[src/rtl/mem_deco_pkg.sv]
// Shared types and sizing helpers for the banked dual-port memory decoder.
// The default geometry is 8-bit addresses over 4 banks.
package mem_deco_pkg;

    localparam int DEF_ADDR_W = 8;
    localparam int DEF_BANK_W = 2;
    localparam int NUM_BANKS  = 2 ** DEF_BANK_W;
    localparam int ROW_W      = DEF_ADDR_W - DEF_BANK_W;

    typedef logic [DEF_BANK_W-1:0] bank_idx_t;

    typedef enum logic {
        PRIO_A = 1'b0,
        PRIO_B = 1'b1
    } prio_e;

    function automatic int num_banks(input int bank_w);
        return 1 << bank_w;
    endfunction

endpackage

[src/rtl/mem_onehot_deco.sv]
// Bank index to one-hot select decoder. When en is low the output is all zero,
// which downstream logic treats as the idle value.
module mem_onehot_deco
    import mem_deco_pkg::*;
#(
    parameter int BANK_W = 2
) (
    input  logic [BANK_W-1:0]            idx,
    input  logic                         en,
    output logic [num_banks(BANK_W)-1:0] sel
);

    always_comb begin
        sel = '0;
        if (en) begin
            sel[idx] = 1'b1;
        end
    end

endmodule

[src/rtl/mem_bank_arb_deco.sv]
// Dual-port bank decoder with round-robin arbitration of same-bank write conflicts.
// Grants are combinational; selects, rows, write enables and the counter are registered.
module mem_bank_arb_deco
    import mem_deco_pkg::*;
#(
    parameter int ADDR_W = 8,
    parameter int BANK_W = 2,
    parameter int CNT_W  = 8
) (
    input  logic                         clk,
    input  logic                         rst,
    input  logic                         a_req,
    input  logic                         a_we,
    input  logic [ADDR_W-1:0]            a_addr,
    input  logic                         b_req,
    input  logic                         b_we,
    input  logic [ADDR_W-1:0]            b_addr,
    output logic                         a_gnt,
    output logic                         b_gnt,
    output logic [num_banks(BANK_W)-1:0] a_bank_sel,
    output logic [num_banks(BANK_W)-1:0] b_bank_sel,
    output logic [ADDR_W-BANK_W-1:0]     a_row,
    output logic [ADDR_W-BANK_W-1:0]     b_row,
    output logic                         a_we_q,
    output logic                         b_we_q,
    output logic                         prio_b,
    output logic [CNT_W-1:0]             conflict_cnt
);

    localparam int N_BANKS  = num_banks(BANK_W);
    localparam int ROW_BITS = ADDR_W - BANK_W;

    logic [BANK_W-1:0]   a_bank, b_bank;
    logic                conflict;
    logic [N_BANKS-1:0]  a_sel_d, b_sel_d;
    logic [N_BANKS-1:0]  a_sel_q, b_sel_q;
    logic [ROW_BITS-1:0] a_row_d, b_row_d;
    logic [ROW_BITS-1:0] a_row_q, b_row_q;
    logic                a_we_d, b_we_d;
    logic                a_we_r, b_we_r;
    prio_e               prio_d, prio_q;
    logic [CNT_W-1:0]    cnt_d, cnt_q;

    assign a_bank = a_addr[ADDR_W-1 -: BANK_W];
    assign b_bank = b_addr[ADDR_W-1 -: BANK_W];

    // Same-bank read/read is harmless; only a write on either side collides.
    assign conflict = a_req & b_req & (a_bank == b_bank) & (a_we | b_we);

    assign a_gnt = a_req & (~conflict | (prio_q == PRIO_A));
    assign b_gnt = b_req & (~conflict | (prio_q == PRIO_B));

    mem_onehot_deco #(.BANK_W(BANK_W)) u_deco_a (
        .idx (a_bank),
        .en  (a_gnt),
        .sel (a_sel_d)
    );

    mem_onehot_deco #(.BANK_W(BANK_W)) u_deco_b (
        .idx (b_bank),
        .en  (b_gnt),
        .sel (b_sel_d)
    );

    always_comb begin
        a_row_d = a_gnt ? a_addr[ROW_BITS-1:0] : a_row_q;
        b_row_d = b_gnt ? b_addr[ROW_BITS-1:0] : b_row_q;
        a_we_d  = a_gnt & a_we;
        b_we_d  = b_gnt & b_we;
        prio_d  = prio_q;
        if (conflict) begin
            prio_d = (prio_q == PRIO_A) ? PRIO_B : PRIO_A;
        end
        cnt_d = cnt_q;
        if (conflict && (cnt_q != {CNT_W{1'b1}})) begin
            cnt_d = cnt_q + CNT_W'(1);
        end
    end

    always_ff @(posedge clk or posedge rst) begin
        if (rst) begin
            a_sel_q <= '0;
            b_sel_q <= '0;
            a_row_q <= '0;
            b_row_q <= '0;
            a_we_r  <= 1'b0;
            b_we_r  <= 1'b0;
            prio_q  <= PRIO_A;
            cnt_q   <= '0;
        end else begin
            a_sel_q <= a_sel_d;
            b_sel_q <= b_sel_d;
            a_row_q <= a_row_d;
            b_row_q <= b_row_d;
            a_we_r  <= a_we_d;
            b_we_r  <= b_we_d;
            prio_q  <= prio_d;
            cnt_q   <= cnt_d;
        end
    end

    assign a_bank_sel   = a_sel_q;
    assign b_bank_sel   = b_sel_q;
    assign a_row        = a_row_q;
    assign b_row        = b_row_q;
    assign a_we_q       = a_we_r;
    assign b_we_q       = b_we_r;
    assign prio_b       = (prio_q == PRIO_B);
    assign conflict_cnt = cnt_q;

endmodule

[config.mk]
export PLATFORM = asap7
export DESIGN_NAME = mem_bank_arb_deco
export DESIGN_NICKNAME = d
export VERILOG_FILES = /design/src/rtl/mem_deco_pkg.sv /design/src/rtl/mem_onehot_deco.sv /design/src/rtl/mem_bank_arb_deco.sv
export SDC_FILE = /design/constraint.sdc
export NUM_CORES = 1
export LEC_CHECK = 0
export ABC_AREA = 1
export BUFFER_PORTS_ARGS = -buffer_cell BUFx2_ASAP7_75t_R
export CORE_UTILIZATION = 45
export CORNER = WC
export CTS_CLUSTER_SIZE = 40
export DETAILED_ROUTE_END_ITERATION = 10
export GPL_TIMING_DRIVEN = 1
export PLACE_DENSITY = 0.75
export SLEW_MARGIN = 10
export SYNTH_ARGS = -nofsm -noshare
export SYNTH_HDL_FRONTEND = slang
export SYNTH_SLANG_ARGS = --single-unit
[constraint.sdc]
# times in ps, capacitances in fF
create_clock -name clk -period 426 [get_ports clk]
set_input_delay 63.9 -clock clk [delete_from_list [all_inputs] [get_ports clk]]
set_output_delay 63.9 -clock clk [all_outputs]
set_load 0.5 [all_outputs]
[asap7_excerpts/config.mk]
# Excerpt of asap7/config.mk
# The design's config.mk overrides what is set with ?=.
export DONT_USE_CELLS          = *x1p*_ASAP7* *xp*_ASAP7*
export DONT_USE_CELLS          += SDF* ICG*
export IO_PLACER_H             ?= M4
export IO_PLACER_V             ?= M5
export PLACE_DENSITY ?= 0.60
export MIN_ROUTING_LAYER       ?= M2
export MIN_CLK_ROUTING_LAYER   ?= M4
export MAX_ROUTING_LAYER       ?= M7
[asap7_excerpts/tech.lef]
# Excerpt of asap7/lef/asap7_tech_1x_201209.lef
LAYER M1
  TYPE ROUTING ;
  DIRECTION VERTICAL ;
  PITCH 0.036 ;
  WIDTH 0.018 ;
END M1
LAYER M2
  TYPE ROUTING ;
  DIRECTION HORIZONTAL ;
  WIDTH 0.018 ;
  PITCH 0.045 0.036 ;
END M2
LAYER M3
  TYPE ROUTING ;
  DIRECTION VERTICAL ;
  PITCH 0.036 ;
  WIDTH 0.018 ;
END M3
LAYER M4
  TYPE ROUTING ;
  DIRECTION HORIZONTAL ;
  PITCH 0.048 ;
  WIDTH 0.024 ;
END M4
LAYER M5
  TYPE ROUTING ;
  DIRECTION VERTICAL ;
  PITCH 0.048 ;
  WIDTH 0.024 ;
END M5
LAYER M6
  TYPE ROUTING ;
  DIRECTION HORIZONTAL ;
  PITCH 0.064 ;
  WIDTH 0.032 ;
END M6
LAYER M7
  TYPE ROUTING ;
  DIRECTION VERTICAL ;
  PITCH 0.064 ;
  WIDTH 0.032 ;
  TYPE ROUTING ;
  DIRECTION VERTICAL ;
END M7
# Excerpt of asap7/lef/asap7sc7p5t_28_R_1x_220121a.lef
SITE asap7sc7p5t
  CLASS CORE ;
  SIZE 0.054 BY 0.270 ;
END asap7sc7p5t
[asap7_excerpts/setRC.tcl]
# Excerpt of asap7/setRC.tcl
# kohm/um and fF/um, for estimates until the routed wires are extracted.
set_layer_rc -layer M2 -resistance 4.62311E-02 -capacitance 1.84542E-01
set_layer_rc -layer M3 -resistance 3.63251E-02 -capacitance 1.53955E-01
set_layer_rc -layer M4 -resistance 2.03083E-02 -capacitance 1.89434E-01
set_layer_rc -layer M5 -resistance 1.93005E-02 -capacitance 1.71593E-01
set_layer_rc -layer M6 -resistance 1.18619E-02 -capacitance 1.76146E-01
set_layer_rc -layer M7 -resistance 1.25311E-02 -capacitance 1.47030E-01
set_wire_rc -signal -resistance 3.23151E-02 -capacitance 1.73323E-01
set_wire_rc -clock -resistance 5.13971E-02 -capacitance 1.44549E-01
[asap7_excerpts/cells.lib]
/* Excerpt of the cell library that the flow read, with its values unchanged. It holds, for a
   selection of cell families, the type with the most total area after synthesis of the first run.
   Some cells of the worst setup path after layout of the first run are included. Some of that
   path's arcs have their delay table, with only the index points near the path's slews and loads.
   All files have the units and conditions of the first. Everything else is left out. */
/* asap7/lib/NLDM/asap7sc7p5t_AO_RVT_SS_nldm_211120.lib.gz */
library (asap7sc7p5t_AO_RVT_SS_nldm_211120) {
  delay_model : table_lookup;
  capacitive_load_unit (1,ff);
  leakage_power_unit : "1pW";
  time_unit : "1ps";
  voltage_unit : "1V";
  input_threshold_pct_fall : 50;
  input_threshold_pct_rise : 50;
  nom_temperature : 100;
  nom_voltage : 0.63;
  output_threshold_pct_fall : 50;
  output_threshold_pct_rise : 50;
  slew_lower_threshold_pct_fall : 10;
  slew_lower_threshold_pct_rise : 10;
  slew_upper_threshold_pct_fall : 90;
  slew_upper_threshold_pct_rise : 90;
  operating_conditions (PVT_0P63V_100C) {
    process : 1;
    temperature : 100;
    voltage : 0.63;
  }
  cell (AOI21x1_ASAP7_75t_R) {
    area : 0.11664;
    leakage_power () {
      value : 1808.77;
    }
    pin (Y) {
      direction : output;
      function : "(!A1 * !B) + (!A2 * !B)";
    }
    pin (A1) {
      direction : input;
      capacitance : 1.02945;
    }
    pin (A2) {
      direction : input;
      capacitance : 0.885352;
    }
    pin (B) {
      direction : input;
      capacitance : 1.06635;
    }
  }
}
/* asap7/lib/NLDM/asap7sc7p5t_INVBUF_RVT_SS_nldm_220122.lib.gz */
library (asap7sc7p5t_INVBUF_RVT_SS_nldm_211120) {
  lu_table_template (delay_template_7x7_x1) {
    variable_1 : input_net_transition;
    variable_2 : total_output_net_capacitance;
  }
  cell (BUFx2_ASAP7_75t_R) {
    area : 0.0729;
    pin (Y) {
      direction : output;
      function : "A";
      timing () {
        related_pin : "A";
        timing_sense : positive_unate;
        timing_type : combinational;
        cell_fall (delay_template_7x7_x1) {
          index_1 ("5, 10, 20");
          index_2 ("1.44, 2.88, 5.76");
          values ( \
            "27.6902, 32.3373, 40.2369", \
            "29.3422, 33.9744, 41.8852", \
            "32.9584, 37.607, 45.5072" \
          );
        }
      }
    }
    pin (A) {
      direction : input;
      capacitance : 0.5065;
    }
  }
  cell (BUFx6f_ASAP7_75t_R) {
    area : 0.1458;
    pin (Y) {
      direction : output;
      function : "A";
      timing () {
        related_pin : "A";
        timing_sense : positive_unate;
        timing_type : combinational;
        cell_rise (delay_template_7x7_x1) {
          index_1 ("20, 40, 80");
          index_2 ("5.76, 11.52, 23.04, 46.08");
          values ( \
            "29.8465, 36.5101, 49.2132, 74.2049", \
            "36.4116, 43.1712, 55.8653, 80.8319", \
            "45.89, 52.7456, 65.4894, 90.5078" \
          );
        }
      }
    }
    pin (A) {
      direction : input;
      capacitance : 1.11924;
    }
  }
  cell (INVx1_ASAP7_75t_R) {
    area : 0.04374;
    leakage_power () {
      value : 707.158;
    }
    pin (Y) {
      direction : output;
      function : "!A";
    }
    pin (A) {
      direction : input;
      capacitance : 0.578766;
    }
  }
  cell (INVx5_ASAP7_75t_R) {
    area : 0.10206;
    pin (Y) {
      direction : output;
      function : "!A";
      timing () {
        related_pin : "A";
        timing_sense : negative_unate;
        timing_type : combinational;
        cell_fall (delay_template_7x7_x1) {
          index_1 ("20, 40, 80");
          index_2 ("2.88, 5.76, 11.52");
          values ( \
            "11.9147, 15.474, 21.213", \
            "15.9376, 21.0654, 28.5784", \
            "21.3861, 28.4184, 39.0966" \
          );
        }
      }
    }
    pin (A) {
      direction : input;
      capacitance : 2.69779;
    }
  }
}
/* asap7/lib/NLDM/asap7sc7p5t_OA_RVT_SS_nldm_211120.lib.gz */
library (asap7sc7p5t_OA_RVT_SS_nldm_211120) {
  lu_table_template (delay_template_7x7_x1) {
    variable_1 : input_net_transition;
    variable_2 : total_output_net_capacitance;
  }
  cell (OAI21x1_ASAP7_75t_R) {
    area : 0.11664;
    pin (Y) {
      direction : output;
      function : "(!A1 * !A2) + (!B)";
      timing () {
        related_pin : "A1";
        timing_sense : negative_unate;
        timing_type : combinational;
        cell_rise (delay_template_7x7_x1) {
          index_1 ("20, 40");
          index_2 ("0.72, 1.44");
          values ( \
            "19.5484, 24.2141", \
            "24.8917, 30.4295" \
          );
        }
      }
    }
    pin (A1) {
      direction : input;
      capacitance : 1.02824;
    }
    pin (A2) {
      direction : input;
      capacitance : 0.874367;
    }
    pin (B) {
      direction : input;
      capacitance : 1.16756;
    }
  }
}
/* asap7/lib/NLDM/asap7sc7p5t_SEQ_RVT_SS_nldm_220123.lib */
library (asap7sc7p5t_SEQ_RVT_SS_nldm_220123) {
  lu_table_template (delay_template_7x7) {
    variable_1 : input_net_transition;
    variable_2 : total_output_net_capacitance;
  }
  cell (DFFASRHQNx1_ASAP7_75t_R) {
    area : 0.37908;
    leakage_power () {
      value : 4004.39;
    }
    pin (QN) {
      direction : output;
      function : "IQN";
      timing () {
        related_pin : "CLK";
        timing_sense : non_unate;
        timing_type : rising_edge;
        cell_rise (delay_template_7x7) {
          index_1 ("40, 80, 160");
          index_2 ("0.72, 1.44, 2.88");
          values ( \
            "87.9139, 96.0466, 109.524", \
            "98.813, 106.946, 120.426", \
            "114.235, 122.371, 135.837" \
          );
        }
      }
    }
    pin (CLK) {
      direction : input;
      capacitance : 0.433982;
    }
    pin (D) {
      direction : input;
      capacitance : 0.527811;
    }
    pin (RESETN) {
      direction : input;
      capacitance : 0.704025;
    }
    pin (SETN) {
      direction : input;
      capacitance : 1.02641;
    }
    ff (IQN,IQNN) {
      clear : "!SETN";
      clocked_on : "CLK";
      next_state : "!D";
      preset : "!RESETN";
    }
  }
}
/* asap7/lib/NLDM/asap7sc7p5t_SIMPLE_RVT_SS_nldm_211120.lib.gz */
library (asap7sc7p5t_SIMPLE_RVT_SS_nldm_211120) {
  cell (AND3x1_ASAP7_75t_R) {
    area : 0.08748;
    leakage_power () {
      value : 1507.8;
    }
    pin (Y) {
      direction : output;
      function : "(A * B * C)";
    }
    pin (A) {
      direction : input;
      capacitance : 0.548668;
    }
    pin (B) {
      direction : input;
      capacitance : 0.511133;
    }
    pin (C) {
      direction : input;
      capacitance : 0.510343;
    }
  }
  cell (NOR2x1_ASAP7_75t_R) {
    area : 0.08748;
    leakage_power () {
      value : 1352.53;
    }
    pin (Y) {
      direction : output;
      function : "(!A * !B)";
    }
    pin (A) {
      direction : input;
      capacitance : 0.940205;
    }
    pin (B) {
      direction : input;
      capacitance : 0.955654;
    }
  }
}
== Use of the excerpt's cells after synthesis of the first run ==
Cells by type
  DFFASRHQNx1: count 31, total area 11.751 um^2
  AOI21x1: count 19, total area 2.216 um^2
  NOR2x1: count 20, total area 1.750 um^2
  INVx1: count 39, total area 1.706 um^2
  AND3x1: count 10, total area 0.875 um^2
  OAI21x1: count 4, total area 0.467 um^2
  INVx5: count 2, total area 0.204 um^2
  other types (11): count 31, total area 4.010 um^2
  total: count 156, total area 22.978 um^2

== Worst setup path after layout of the first run, arc by arc ==
Loads are pin plus wire capacitance. Wire resistance can move a delay away from a plain table lookup.
Launch
  path kind: register to output
  launch clock arrival: 71.7 ps
Arc by arc
  DFFASRHQNx1: timing arc CLK -> QN, transitions rise -> rise, input wire delay 0.0 ps, input slew 42.6 ps, load capacitance 2.74 fF, cell delay 108.8 ps, arrival at the output 180.6 ps
  INVx1: timing arc A -> Y, transitions rise -> fall, input wire delay 0.2 ps, input slew 60.7 ps, load capacitance 1.59 fF, cell delay 29.1 ps, arrival at the output 209.9 ps
  OAI21x1: timing arc A1 -> Y, transitions fall -> rise, input wire delay 0.1 ps, input slew 30.9 ps, load capacitance 1.26 fF, cell delay 26.3 ps, arrival at the output 236.2 ps
  BUFx6f: timing arc A -> Y, transitions rise -> rise, input wire delay 0.1 ps, input slew 33.0 ps, load capacitance 18.88 fF, cell delay 47.0 ps, arrival at the output 283.3 ps
  INVx5: timing arc A -> Y, transitions rise -> fall, input wire delay 2.1 ps, input slew 55.1 ps, load capacitance 3.24 fF, cell delay 18.6 ps, arrival at the output 304.0 ps
  BUFx2: timing arc A -> Y, transitions fall -> fall, input wire delay 0.2 ps, input slew 19.8 ps, load capacitance 0.60 fF, cell delay 30.2 ps, arrival at the output 334.4 ps
End of the path
  arrival time: 334.4 ps
  data required time: 362.1 ps
  path slack: 27.7 ps

==> metrics, run 1 <==
status finished clean; Starting DRT DRC Count 28; #FFs+latches synth 31; Final TNS setup 0 ps; CP startpoint kind flop; H-tree depth 2; area occupied by multi-input gates 8.63 sq um; largest net degree at the start of global routing 32; Final Hold Viols 0; sequential share of power 44.2%; die area 83.6 sq um; clock latency on the worst-skew pair 72 ps; M4 WL 21 microns; total grt overflow 0; min Tclk post-route 398 ps; slew margin rel. 37.0%; Ant. Diodes 0; Tot GR Track Use 5.61%; vias per cell 4.85; global-route wire length before repair 609 microns; Final ANT Viol Nets 0; proportion of layout cells with a drive suffix above 1 34.8%; slowest stage cell, crit path DFFASRHQNx1; FF+latch area 11.8 sq um; Post-CTS Setup Bufs 0; drt wl/cell 1.17 microns; Die Wd 9.15 microns; Pwr Density 5370 nW/um^2; clock-pin transition on the worst setup and hold timing paths 43 ps; Final #Nets 272; Psw 0.0528 mW; core area 49.7 sq um; WL M2 134 microns; worst vdd rail ir drop 1.65 mV; Clk pwr share 27.0%; register area share after synthesis 51.1%; Cell variety after synth 18; Root Driver BUFx2; clock sinks 31; CP arrival 334 ps; cts bufs inserted 5; vias in the first global route 1,466; Comb pwr share 28.8%; I/O Buffers 54; die height 9.15 microns; Finished Cell Area 30.4 sq um; DPL Wire Length 295 microns; clk_skew 6.80 ps; average size of a mapped cell 0.147 sq um; gpl congestion 0.492; Internal Pwr Total 0.110 mW; Post-Syn Instances 156; DR vias 1,466; CP Class flop to output pin; CP top delay family buffers and inverters; yosys warns 1; RSZ-0062 raised after global routing no; Critical Path End Type output pin; final setup violation count 0; Crit path required time 362 ps; WP buf/inv 4; Achievable Freq 2.51 GHz; dpl cell area 29.7 sq um; Resize count post-CTS 0; # DRC 0; io pins 55; CTS tree built; hold-fix buffer count after cts 0; fin crit share 93.5%; Cell Area, Synth 23.0 sq um; first-pass iteration count of the detailed router 3; Initial Utilization 46.3%; final slew viol count 0; Least-Margin Pin Slew 202 ps; total wire length 352 microns; slowest stage delay, CP 109 ps; Clock Tree Buf Depth 2; switch share 32.4%; wire length on M3 165 microns; LEAKAGE 276 nW; CP Cell Sequence INVx1 > OAI21x1 > BUFx6f > INVx5 > BUFx2; layout filler cell count 290; Syn-to-layout area delta 32.4%; maximum capacitance violations 0; Tightest Hold Check Type input pin to flop; Rows 26; CP max FO 14
metrics by stage:
step / util [%] / hold WS, ps / setup slack (ps) / power [mW] / std cells
2_1_floorplan: - / 65.6 / 40.3 / 0.104 / 186
3_3_place_gp: 59.8 / 82.6 / 32.5 / 0.121 / 295
3_5_place_dp: 59.8 / 83.9 / 31.0 / 0.122 / 295
4_1_cts: 61.3 / 10.1 / 22.0 / 0.165 / 302
5_1_grt: 61.3 / 7.06 / 5.81 / 0.170 / 302
6_report: 61.3 / 12.8 / 27.7 / 0.163 / 302
worst min-delay path, cell delays in order:
cell     delay [ps]
BUFx2            26
NOR2x2           14
AOI21x1          11
power groups by stage:
stage,Clock [mW],Sequential [mW],Combinational [mW]
final,0.0441,0.0722,0.0470
after global routing,0.0472,0.0729,0.0502
after CTS,0.0450,0.0723,0.0479
after detailed placement,0,0.0738,0.0478
after global placement,0,0.0738,0.0474
after floorplan,0,0.0740,0.0300
layout by cell type (no fill, tap or decap):
cell type     n
INVx1        38
NOR2x1       20
INVx2         3
BUFx6f        1
NAND2x2       1
BUFx8         1
DFFASRHQNx1  31
AND3x1       10
AO21x1        1
XOR2x2        5
NOR3x1        2
BUFx2        62
AOI21x1      19
NOR2x2        7
TIEHIx1      31
BUFx10        1
INVx5         2
AND2x2        3
NAND2x1       6
NAND3x1       1
OAI21x1       4
BUFx3         1
cells by family after synthesis:
| logic type | synth area share [%] |
|---|---|
| simple gates | 22.0 |
| buf+inv | 11.1 |
| flops | 51.1 |
| compound gates | 12.1 |
| xor+xnor | 3.49 |
| other cells | 0.190 |
area by class of cell:
type	count	share of cell area, %
timing repair buffer	59	14.4
sequential	31	38.6
tie	31	4.46
tap	52	4.98
clock buffer	7	2.44
multi-input combinational	79	28.4
inverter	43	6.71
synthesized netlist by cell type:
library cell | instances | area share (%)
AND2x2 | 3 | 1.1
AOI21x1 | 19 | 9.6
INVx5 | 2 | 0.89
NAND3x1 | 1 | 0.70
XOR2x2 | 5 | 3.5
NOR2x2 | 7 | 4.4
NAND2x2 | 1 | 0.63
BUFx12f | 2 | 2.3
NAND2x1 | 6 | 2.3
DFFASRHQNx1 | 31 | 51
AND3x1 | 10 | 3.8
NOR2x1 | 20 | 7.6
INVx2 | 2 | 0.51
OAI21x1 | 4 | 2.0
NOR3x1 | 2 | 1.4
AO21x1 | 1 | 0.38
TIEHIx1 | 1 | 0.19
INVx1 | 39 | 7.4
metal layers:
metal  GRT usage [%]  up-vias  share of wire [%]
M4              2.06       37                6.0
M6                 0        0                  0
M2              11.5      744                 38
M7                 0        -                  0
M3              10.6       71                 47
M1                 -      614                  -
M5              3.65        0                8.5
registers in the layout, indices dropped and copies added (netlist names):
name and cells:
b_we_q 1, a_row 6, b_bank_sel 4, conflict_cnt 8, a_we_q 1, b_row 6, a_bank_sel 4, prio_b 1
path summary, 6_finish.rpt:
path / start / endpoint / slack, ps / cells after the start
max: prio_b / b_gnt / 28 / 5
max reg2reg: conflict_cnt[0] / conflict_cnt[1] / 45 / 6
min in group asynchronous: rst / b_row[5] / 35 / 2
min: a_addr[5] / a_row[5] / 13 / 3
max in group asynchronous: rst / b_we_q / 342 / 2
min reg2reg: b_row[5] / b_row[5] / 82 / 1
(Power assumes the default switching activity.)
==> run 2, diff against run 1 <==
Settings changed: PLACE_DENSITY 0.75 to 0.74, SYNTH_HIERARCHICAL from default to 1, SYNTH_MINIMUM_KEEP_SIZE from default to 0.
==> run 2 against run 1 <==
Effect of this change:
- utilization decreased by 0.80 points
- worst hold slack got worse by 2.0 ps
- sequential share of layout area decreased by 2.6 points
- die area increased by 7.3%
- area after synthesis increased by 9.3%
- register-to-register slack improved by 13 ps
- routed wire length increased by 15%
- first-iteration DRC count decreased by 43%
- critical path type unchanged
- largest power group unchanged
==> metrics, run 2 <==
area occupied by multi-input gates 11.0 sq um (was 8.63 sq um); clk_skew 6.15 ps (was 6.80 ps); async set-or-reset flop fraction in the synthesized netlist 100% (unchanged); slew margin rel. 36.7% (was 37.0%); hold-fix buffer count after cts 0 (unchanged); Final #Nets 287 (was 272); CTS tree built (unchanged); proportion of layout cells with a drive suffix above 1 33.8% (was 34.8%); total grt overflow 0 (unchanged); die area 89.7 sq um (was 83.6 sq um); FF+latch area 11.8 sq um (unchanged); most frequent cells in the layout BUFx2 (64), NOR2x1 (36), INVx1 (33) (was BUFx2 (62), INVx1 (38), DFFASRHQNx1 (31), TIEHIx1 (31), NOR2x1 (20)); clock latency on the worst-skew pair 74 ps (was 72 ps); Initial Utilization 46.6% (was 46.3%); M3 Usage GRT 11.8% (was 10.6%); final setup margin 23.7 ps (was 27.7 ps); final setup violation count 0 (unchanged); Synth top area share 46.8% (was 51.1%); worst vdd rail ir drop 1.34 mV (was 1.65 mV); CP Class flop to output pin (unchanged); drt wl/cell 1.27 microns (was 1.17 microns); CP startpoint kind flop (unchanged); CP max FO 4 (was 14); predominant post-synthesis flop cell DFFASRHQNx1 (unchanged); Largest register FFs 8 (unchanged); Post-CTS Setup Bufs 0 (unchanged); maximum capacitance violations 0 (unchanged); Commonest cells post-synth NOR2x1 (36), INVx1 (34), DFFASRHQNx1 (31), AOI21x1 (15), NAND2x1 (11) (was INVx1 (39), DFFASRHQNx1 (31), NOR2x1 (20), AOI21x1 (19), AND3x1 (10)); Syn-to-layout area delta 29.8% (was 32.4%); DPL Wire Length 334 microns (was 295 microns); DR vias 1,652 (was 1,466); Ant. Diodes 0 (unchanged); layout filler cell count 318 (was 290); largest net degree at the start of global routing 32 (unchanged); status finished clean (unchanged); Starting DRT DRC Count 16 (was 28); Achievable Freq 2.49 GHz (was 2.51 GHz); Least-Margin Pin Slew 203 ps (was 202 ps); cts bufs inserted 5 (unchanged); #FFs+latches synth 31 (unchanged); Die Wd 9.47 microns (was 9.15 microns); Final TNS setup 0 ps (unchanged); Crit path required time 362 ps (about the same); Internal Pwr Total 0.111 mW (was 0.110 mW); # placed instances 312 (was 295); Cell Area, Synth 25.1 sq um (was 23.0 sq um); Tot GR Track Use 6.10% (was 5.61%); switch share 33.9% (was 32.4%); Post-Syn Instances 171 (was 156); Layout Cells excl Fill 320 (was 302); Final ANT Viol Nets 0 (unchanged); most common cell after layout, fill and taps aside BUFx2 (unchanged); Clock Tree Buf Depth 2 (unchanged); average size of a mapped cell 0.147 sq um (about the same); # DRC 0 (unchanged); gpl congestion 0.495 (was 0.492); final slew viol count 0 (unchanged); die height 9.47 microns (was 9.15 microns); routing usage on M4 3.38% (was 2.06%); LEAKAGE 287 nW (was 276 nW); yosys warns 34 (was 1); Comb pwr share 31.6% (was 28.8%); Final Hold Viols 0 (unchanged); Cell variety after synth 19 (was 18); GR peak layer M3 (was M2); core area 53.9 sq um (was 49.7 sq um); clock-pin transition on the worst setup and hold timing paths 45 ps (was 43 ps); first-pass iteration count of the detailed router 2 (was 3); Clk pwr share 27.5% (was 27.0%); ranking of synthesized cells by area DFFASRHQNx1 (47%), NOR2x1 (13%), AOI21x1 (7.0%) (was DFFASRHQNx1 (51%), AOI21x1 (9.6%), NOR2x1 (7.6%)); global-route wire length before repair 684 microns (was 609 microns); biggest area consumer among synthesized cells DFFASRHQNx1 (unchanged); fin crit share 94.4% (was 93.5%); vias in the first global route 1,646 (was 1,466); clock sinks 31 (unchanged); Psw 0.0574 mW (was 0.0528 mW); Tightest Hold Check Type input pin to flop (unchanged); Root Driver BUFx2 (unchanged); min Tclk post-route 402 ps (was 398 ps); io pins 55 (unchanged); Critical Path End Type output pin (unchanged); CP arrival 338 ps (was 334 ps); sequential share of power 40.9% (was 44.2%); register area share after synthesis 46.8% (was 51.1%); RSZ-0062 raised after global routing no (unchanged); Rows 27 (was 26); most numerous cell in the Yosys netlist NOR2x1 (was INVx1); I/O Buffers 54 (unchanged); vias per cell 5.16 (was 4.85); pre-CTS setup slack 45.6 ps (was 31.0 ps); M2 global-route usage 11.6% (was 11.5%); total wire length 405 microns (was 352 microns); Pwr Density 5180 nW/um^2 (was 5370 nW/um^2); Resize count post-CTS 0 (unchanged); H-tree depth 2 (unchanged)
run 2: cell types whose count changed after synthesis, sizes merged, moves of 4 or more:
cell	change
NOR2	+10
NAND2	+7
AOI21	-4
INV	-4
NOR3	+4
AND3	-6
run 2: final timing paths:
path,from,endpoint,slack (ps),cells after the start
setup / recovery,prio_b,b_gnt,24,4
hold / removal,b_we,b_we_q,11,2
setup reg to reg,conflict_cnt[0],conflict_cnt[4],58,6
hold reg to reg,conflict_cnt[7],conflict_cnt[6],94,1
max in group asynchronous,rst,b_we_q,343,2
min in group asynchronous,rst,conflict_cnt[1],34,2
run 2: cells by family (layout without fill, tap and decap cells):
group / count (synthesis) / after routing / share of synthesized area (%)
and+or+nand+nor: 66 / 66 / 27.3
DFF: 31 / 31 / 46.8
AOI/OAI and AO/OA: 22 / 22 / 10.2
buffers and inverters: 41 / 106 / 9.17
other: 1 / 31 / 0.174
xor gates and xnor gates: 10 / 10 / 6.38
run 2: worst max-delay path, cell delays in order, from the launching register on:
cell         delay (ps)
DFFASRHQNx1         128
INVx2                35
OAI21x1              21
INVx1                40
BUFx2                40
run 2: per-layer routing:
| layer | wire length (microns) | share of wire, % |
|---|---|---|
| M7 | 0 | 0 |
| M6 | 0 | 0 |
| M5 | 29 | 7.2 |
| M4 | 40 | 9.9 |
| M3 | 193 | 48 |
| M2 | 141 | 35 |
run 2: layout make-up:
type | instances | area share (%)
Clock buffer | 7 | 2.28
Tie cell | 31 | 4.16
Multi-Input combinational cell | 98 | 33.8
Sequential cell | 31 | 36.0
Timing Repair Buffer | 59 | 13.2
Tap cell | 54 | 4.83
Clock inverter | 1 | 0.224
Inverter | 39 | 5.50
run 2: power groups by stage:
| stage | clock, mW | sequential (mW) | combinational, mW |
|---|---|---|---|
| 6_report | 0.0465 | 0.0691 | 0.0534 |
| 5_1_grt | 0.0495 | 0.0697 | 0.0568 |
| 4_1_cts | 0.0475 | 0.0691 | 0.0542 |
| 3_5_place_dp | 0 | 0.0706 | 0.0541 |
| 3_3_place_gp | 0 | 0.0705 | 0.0537 |
| 2_1_floorplan | 0 | 0.0700 | 0.0385 |
run 2: per-stage QoR:
step	total power, mW	cell area, sq um	util (%)	hold slack, ps
global route	0.176	32.6	60.5	4.20
finish	0.169	32.6	60.5	10.8
detailed placement	0.125	31.8	59.0	95.4
floorplan	0.108	26.4	-	56.7
global placement	0.124	31.8	59.0	94.0
CTS	0.171	32.6	60.5	7.27
==> run 3, diff against run 2 <==
--- a/config.mk
+++ b/config.mk
@@ -9,3 +9,3 @@
 export BUFFER_PORTS_ARGS = -buffer_cell BUFx2_ASAP7_75t_R
-export CORE_UTILIZATION = 45
+export CORE_UTILIZATION = 33
 export CORNER = WC
@@ -14,3 +14,3 @@
 export GPL_TIMING_DRIVEN = 1
-export PLACE_DENSITY = 0.74
+export PLACE_DENSITY = 0.59
 export SLEW_MARGIN = 10
==> constraint.sdc (replaced) <==
# times in ps, capacitances in fF
create_clock -name clk -period 426 [get_ports clk]
set_input_delay 21.3 -clock clk [delete_from_list [all_inputs] [get_ports clk]]
set_output_delay 21.3 -clock clk [all_outputs]
set_load 0.5 [all_outputs]
==> run 3 against run 2 <==
Effect of this change:
- via count is 5.0% higher
- critical path type is now flop to flop
- clock-buffer cell count is 1 lower
- highest routed layer unchanged
- worst hold slack worse by 5.8 ps
- clock power is 32% lower
- worst setup slack better by 33 ps
- first-iteration DRC count is 94% higher
- routed wire length is 12% higher
- power is 6.2% lower
- sequential share of layout area is 2.7 points lower
- cell count is 14% higher
- largest power group unchanged
- sequential power hardly changed
- maximum frequency is 9.0% higher
==> metrics, run 3 (synthesis gave the netlist of run 2 again) <==
Initial Utilization 33.4% (was 46.6%); switch share 35.5% (was 33.9%); vias in the first global route 1,769 (was 1,646); CTS tree built (unchanged); fin crit share 86.6% (was 94.4%); Least-Margin Pin Slew 213 ps (was 203 ps); CP Cell Sequence NOR3x1 > NAND2x1 > NOR2x1 > AOI21x1 > NAND2x1 > NAND2x1 (was INVx2 > OAI21x1 > INVx1 > BUFx2); most frequent CP cell NAND2x1; CP top delay family simple AND/OR/NAND/NOR gates (was flip-flops); Hold Path Stages 3 (was 2); Layout Cells excl Fill 366 (was 320); slew margin rel. 33.4% (was 36.7%); cts bufs inserted 5 (unchanged); final slew viol count 0 (unchanged); pre-CTS setup slack 63.4 ps (was 45.6 ps); total wire length 454 microns (was 405 microns); clock latency on the worst-skew pair 72 ps (was 74 ps); Syn-to-layout area delta 40.5% (was 29.8%); maximum capacitance violations 0 (unchanged); Rows 32 (was 27); RSZ-0062 raised after global routing no (unchanged); Post-CTS Setup Bufs 0 (unchanged); Ant. Diodes 0 (unchanged); min Tclk post-route 369 ps (was 402 ps); Internal Pwr Total 0.102 mW (was 0.111 mW); # placed instances 321 (was 312); Reg2Reg Depth 6 (unchanged); Die Wd 10.7 microns (was 9.47 microns); Psw 0.0562 mW (was 0.0574 mW); WHS Endpoint a_bank_sel[2] (was b_we_q); Critical Path End Type flop (was output pin); gpl congestion 0.516 (was 0.495); LEAKAGE 318 nW (was 287 nW); vias per cell 4.74 (was 5.16); Pwr Density 4490 nW/um^2 (was 5180 nW/um^2); Tot GR Track Use 5.26% (was 6.10%); Largest register FFs 8 (unchanged); first-pass iteration count of the detailed router 2 (unchanged); DR vias 1,735 (was 1,652); Final ANT Viol Nets 0 (unchanged); Comb pwr share 36.5% (was 31.6%); total grt overflow 0 (unchanged); RR Endpoint conflict_cnt[4] (unchanged); slowest stage cell, crit path DFFASRHQNx1 (unchanged); die area 115 sq um (was 89.7 sq um); Tightest Hold Check Type input pin to flop (unchanged); Final Hold Viols 0 (unchanged); CP startpoint kind flop (unchanged); DPL Wire Length 342 microns (was 334 microns); Clk pwr share 20.0% (was 27.5%); global-route wire length before repair 766 microns (was 684 microns); core area 75.1 sq um (was 53.9 sq um); clock sinks 31 (unchanged); Root Driver BUFx2 (unchanged); die height 10.7 microns (was 9.47 microns); Starting DRT DRC Count 31 (was 16); Crit path required time 470 ps (was 362 ps); H-tree depth 2 (unchanged); io pins 55 (unchanged); I/O Buffers 54 (unchanged); final setup margin 57.0 ps (was 23.7 ps); # DRC 0 (unchanged); CP max FO 5 (was 4); Worst path depth 6 (was 4); proportion of layout cells with a drive suffix above 1 41.7% (was 33.8%); Final TNS setup 0 ps (unchanged); sequential share of power 43.5% (was 40.9%); WP buf/inv 0 (was 3); status finished clean (unchanged); worst vdd rail ir drop 1.05 mV (was 1.34 mV); Final #Nets 325 (was 287); slowest stage delay, CP 121 ps (was 128 ps); CP Class flop to flop (was flop to output pin); largest net degree at the start of global routing 32 (unchanged); Resize count post-CTS 0 (unchanged); HP Start a_addr[6] (was b_we); Achievable Freq 2.71 GHz (was 2.49 GHz); clk_skew 5.74 ps (was 6.15 ps); CP arrival 413 ps (was 338 ps); worst hold margin 4.99 ps (was 10.8 ps); Clock Tree Buf Depth 2 (unchanged); worst r2r src conflict_cnt[3] (was conflict_cnt[0]); final setup violation count 0 (unchanged); drt wl/cell 1.24 microns (was 1.27 microns); most common cell after layout, fill and taps aside BUFx2 (unchanged); FF-to-FF setup slack 57 ps (was 58 ps); most frequent cells in the layout BUFx2 (103), NOR2x1 (36), INVx1 (33) (was BUFx2 (64), NOR2x1 (36), INVx1 (33)); clock-pin transition on the worst setup and hold timing paths 42 ps (was 45 ps)
## run 3: changes by cell type in the layout (fill, tap and decap cells not counted)
cell	change
BUFx10	-1
BUFx2	+39
BUFx8	-1
INVx3	-1
## run 3: worst reg2reg max path, delay by kind of cell (launching register included)
kind | cells | stage delay, ps
AO/OA/AOI/OAI | 1 | 54
flip-flops | 1 | 121
AND/OR/NAND/NOR | 5 | 166
## run 3: worst max path at each step
stage                      endpoint            start
floorplan           conflict_cnt[0]  conflict_cnt[0]
global placement    conflict_cnt[2]  conflict_cnt[3]
detailed placement  conflict_cnt[1]  conflict_cnt[3]
CTS                           b_gnt           prio_b
global route        conflict_cnt[4]  conflict_cnt[1]
finish              conflict_cnt[4]  conflict_cnt[3]
## run 3: through the flow
stage          util, %  area, sq um  total power, mW
2_1_floorplan        -         26.4            0.108
3_5_place_dp      42.6         32.0            0.125
5_1_grt           47.0         35.3            0.166
4_1_cts           47.0         35.3            0.161
3_3_place_gp      42.6         32.0            0.125
6_report          47.0         35.3            0.158
## run 3: what timing repair did
item,CTS,global route
hold endpoints to repair,53,0
setup endpoints to repair,0,0
hold buffers,39,0
## run 3: cell type report
class	instances	area, sq um
Fill cell	435	39.8
Sequential cell	31	11.8
Multi-Input combinational cell	98	11.0
Timing Repair Buffer	97	7.07
Tap cell	64	1.87
Inverter	39	1.79
Tie cell	31	1.36
Clock buffer	6	0.437
## run 3: per-layer routing
| metal | part of all wire (%) | vias up | GRT usage [%] | routed length (microns) |
|---|---|---|---|---|
| M1 | - | 736 | - | - |
| M4 | 9.5 | 30 | 3.07 | 43 |
| M2 | 39 | 896 | 10.9 | 179 |
| M3 | 45 | 73 | 10.0 | 203 |
| M6 | 0 | 0 | 0 | 0 |
| M7 | 0 | - | 0 | 0 |
| M5 | 5.9 | 0 | 2.03 | 27 |
## run 3: power groups by stage
stage	sequential (mW)	clock [mW]	combinational, mW
5_1_grt	0.0695	0.0344	0.0616
3_3_place_gp	0.0704	0	0.0543
4_1_cts	0.0690	0.0329	0.0588
2_1_floorplan	0.0700	0	0.0385
3_5_place_dp	0.0706	0	0.0542
6_report	0.0690	0.0316	0.0579
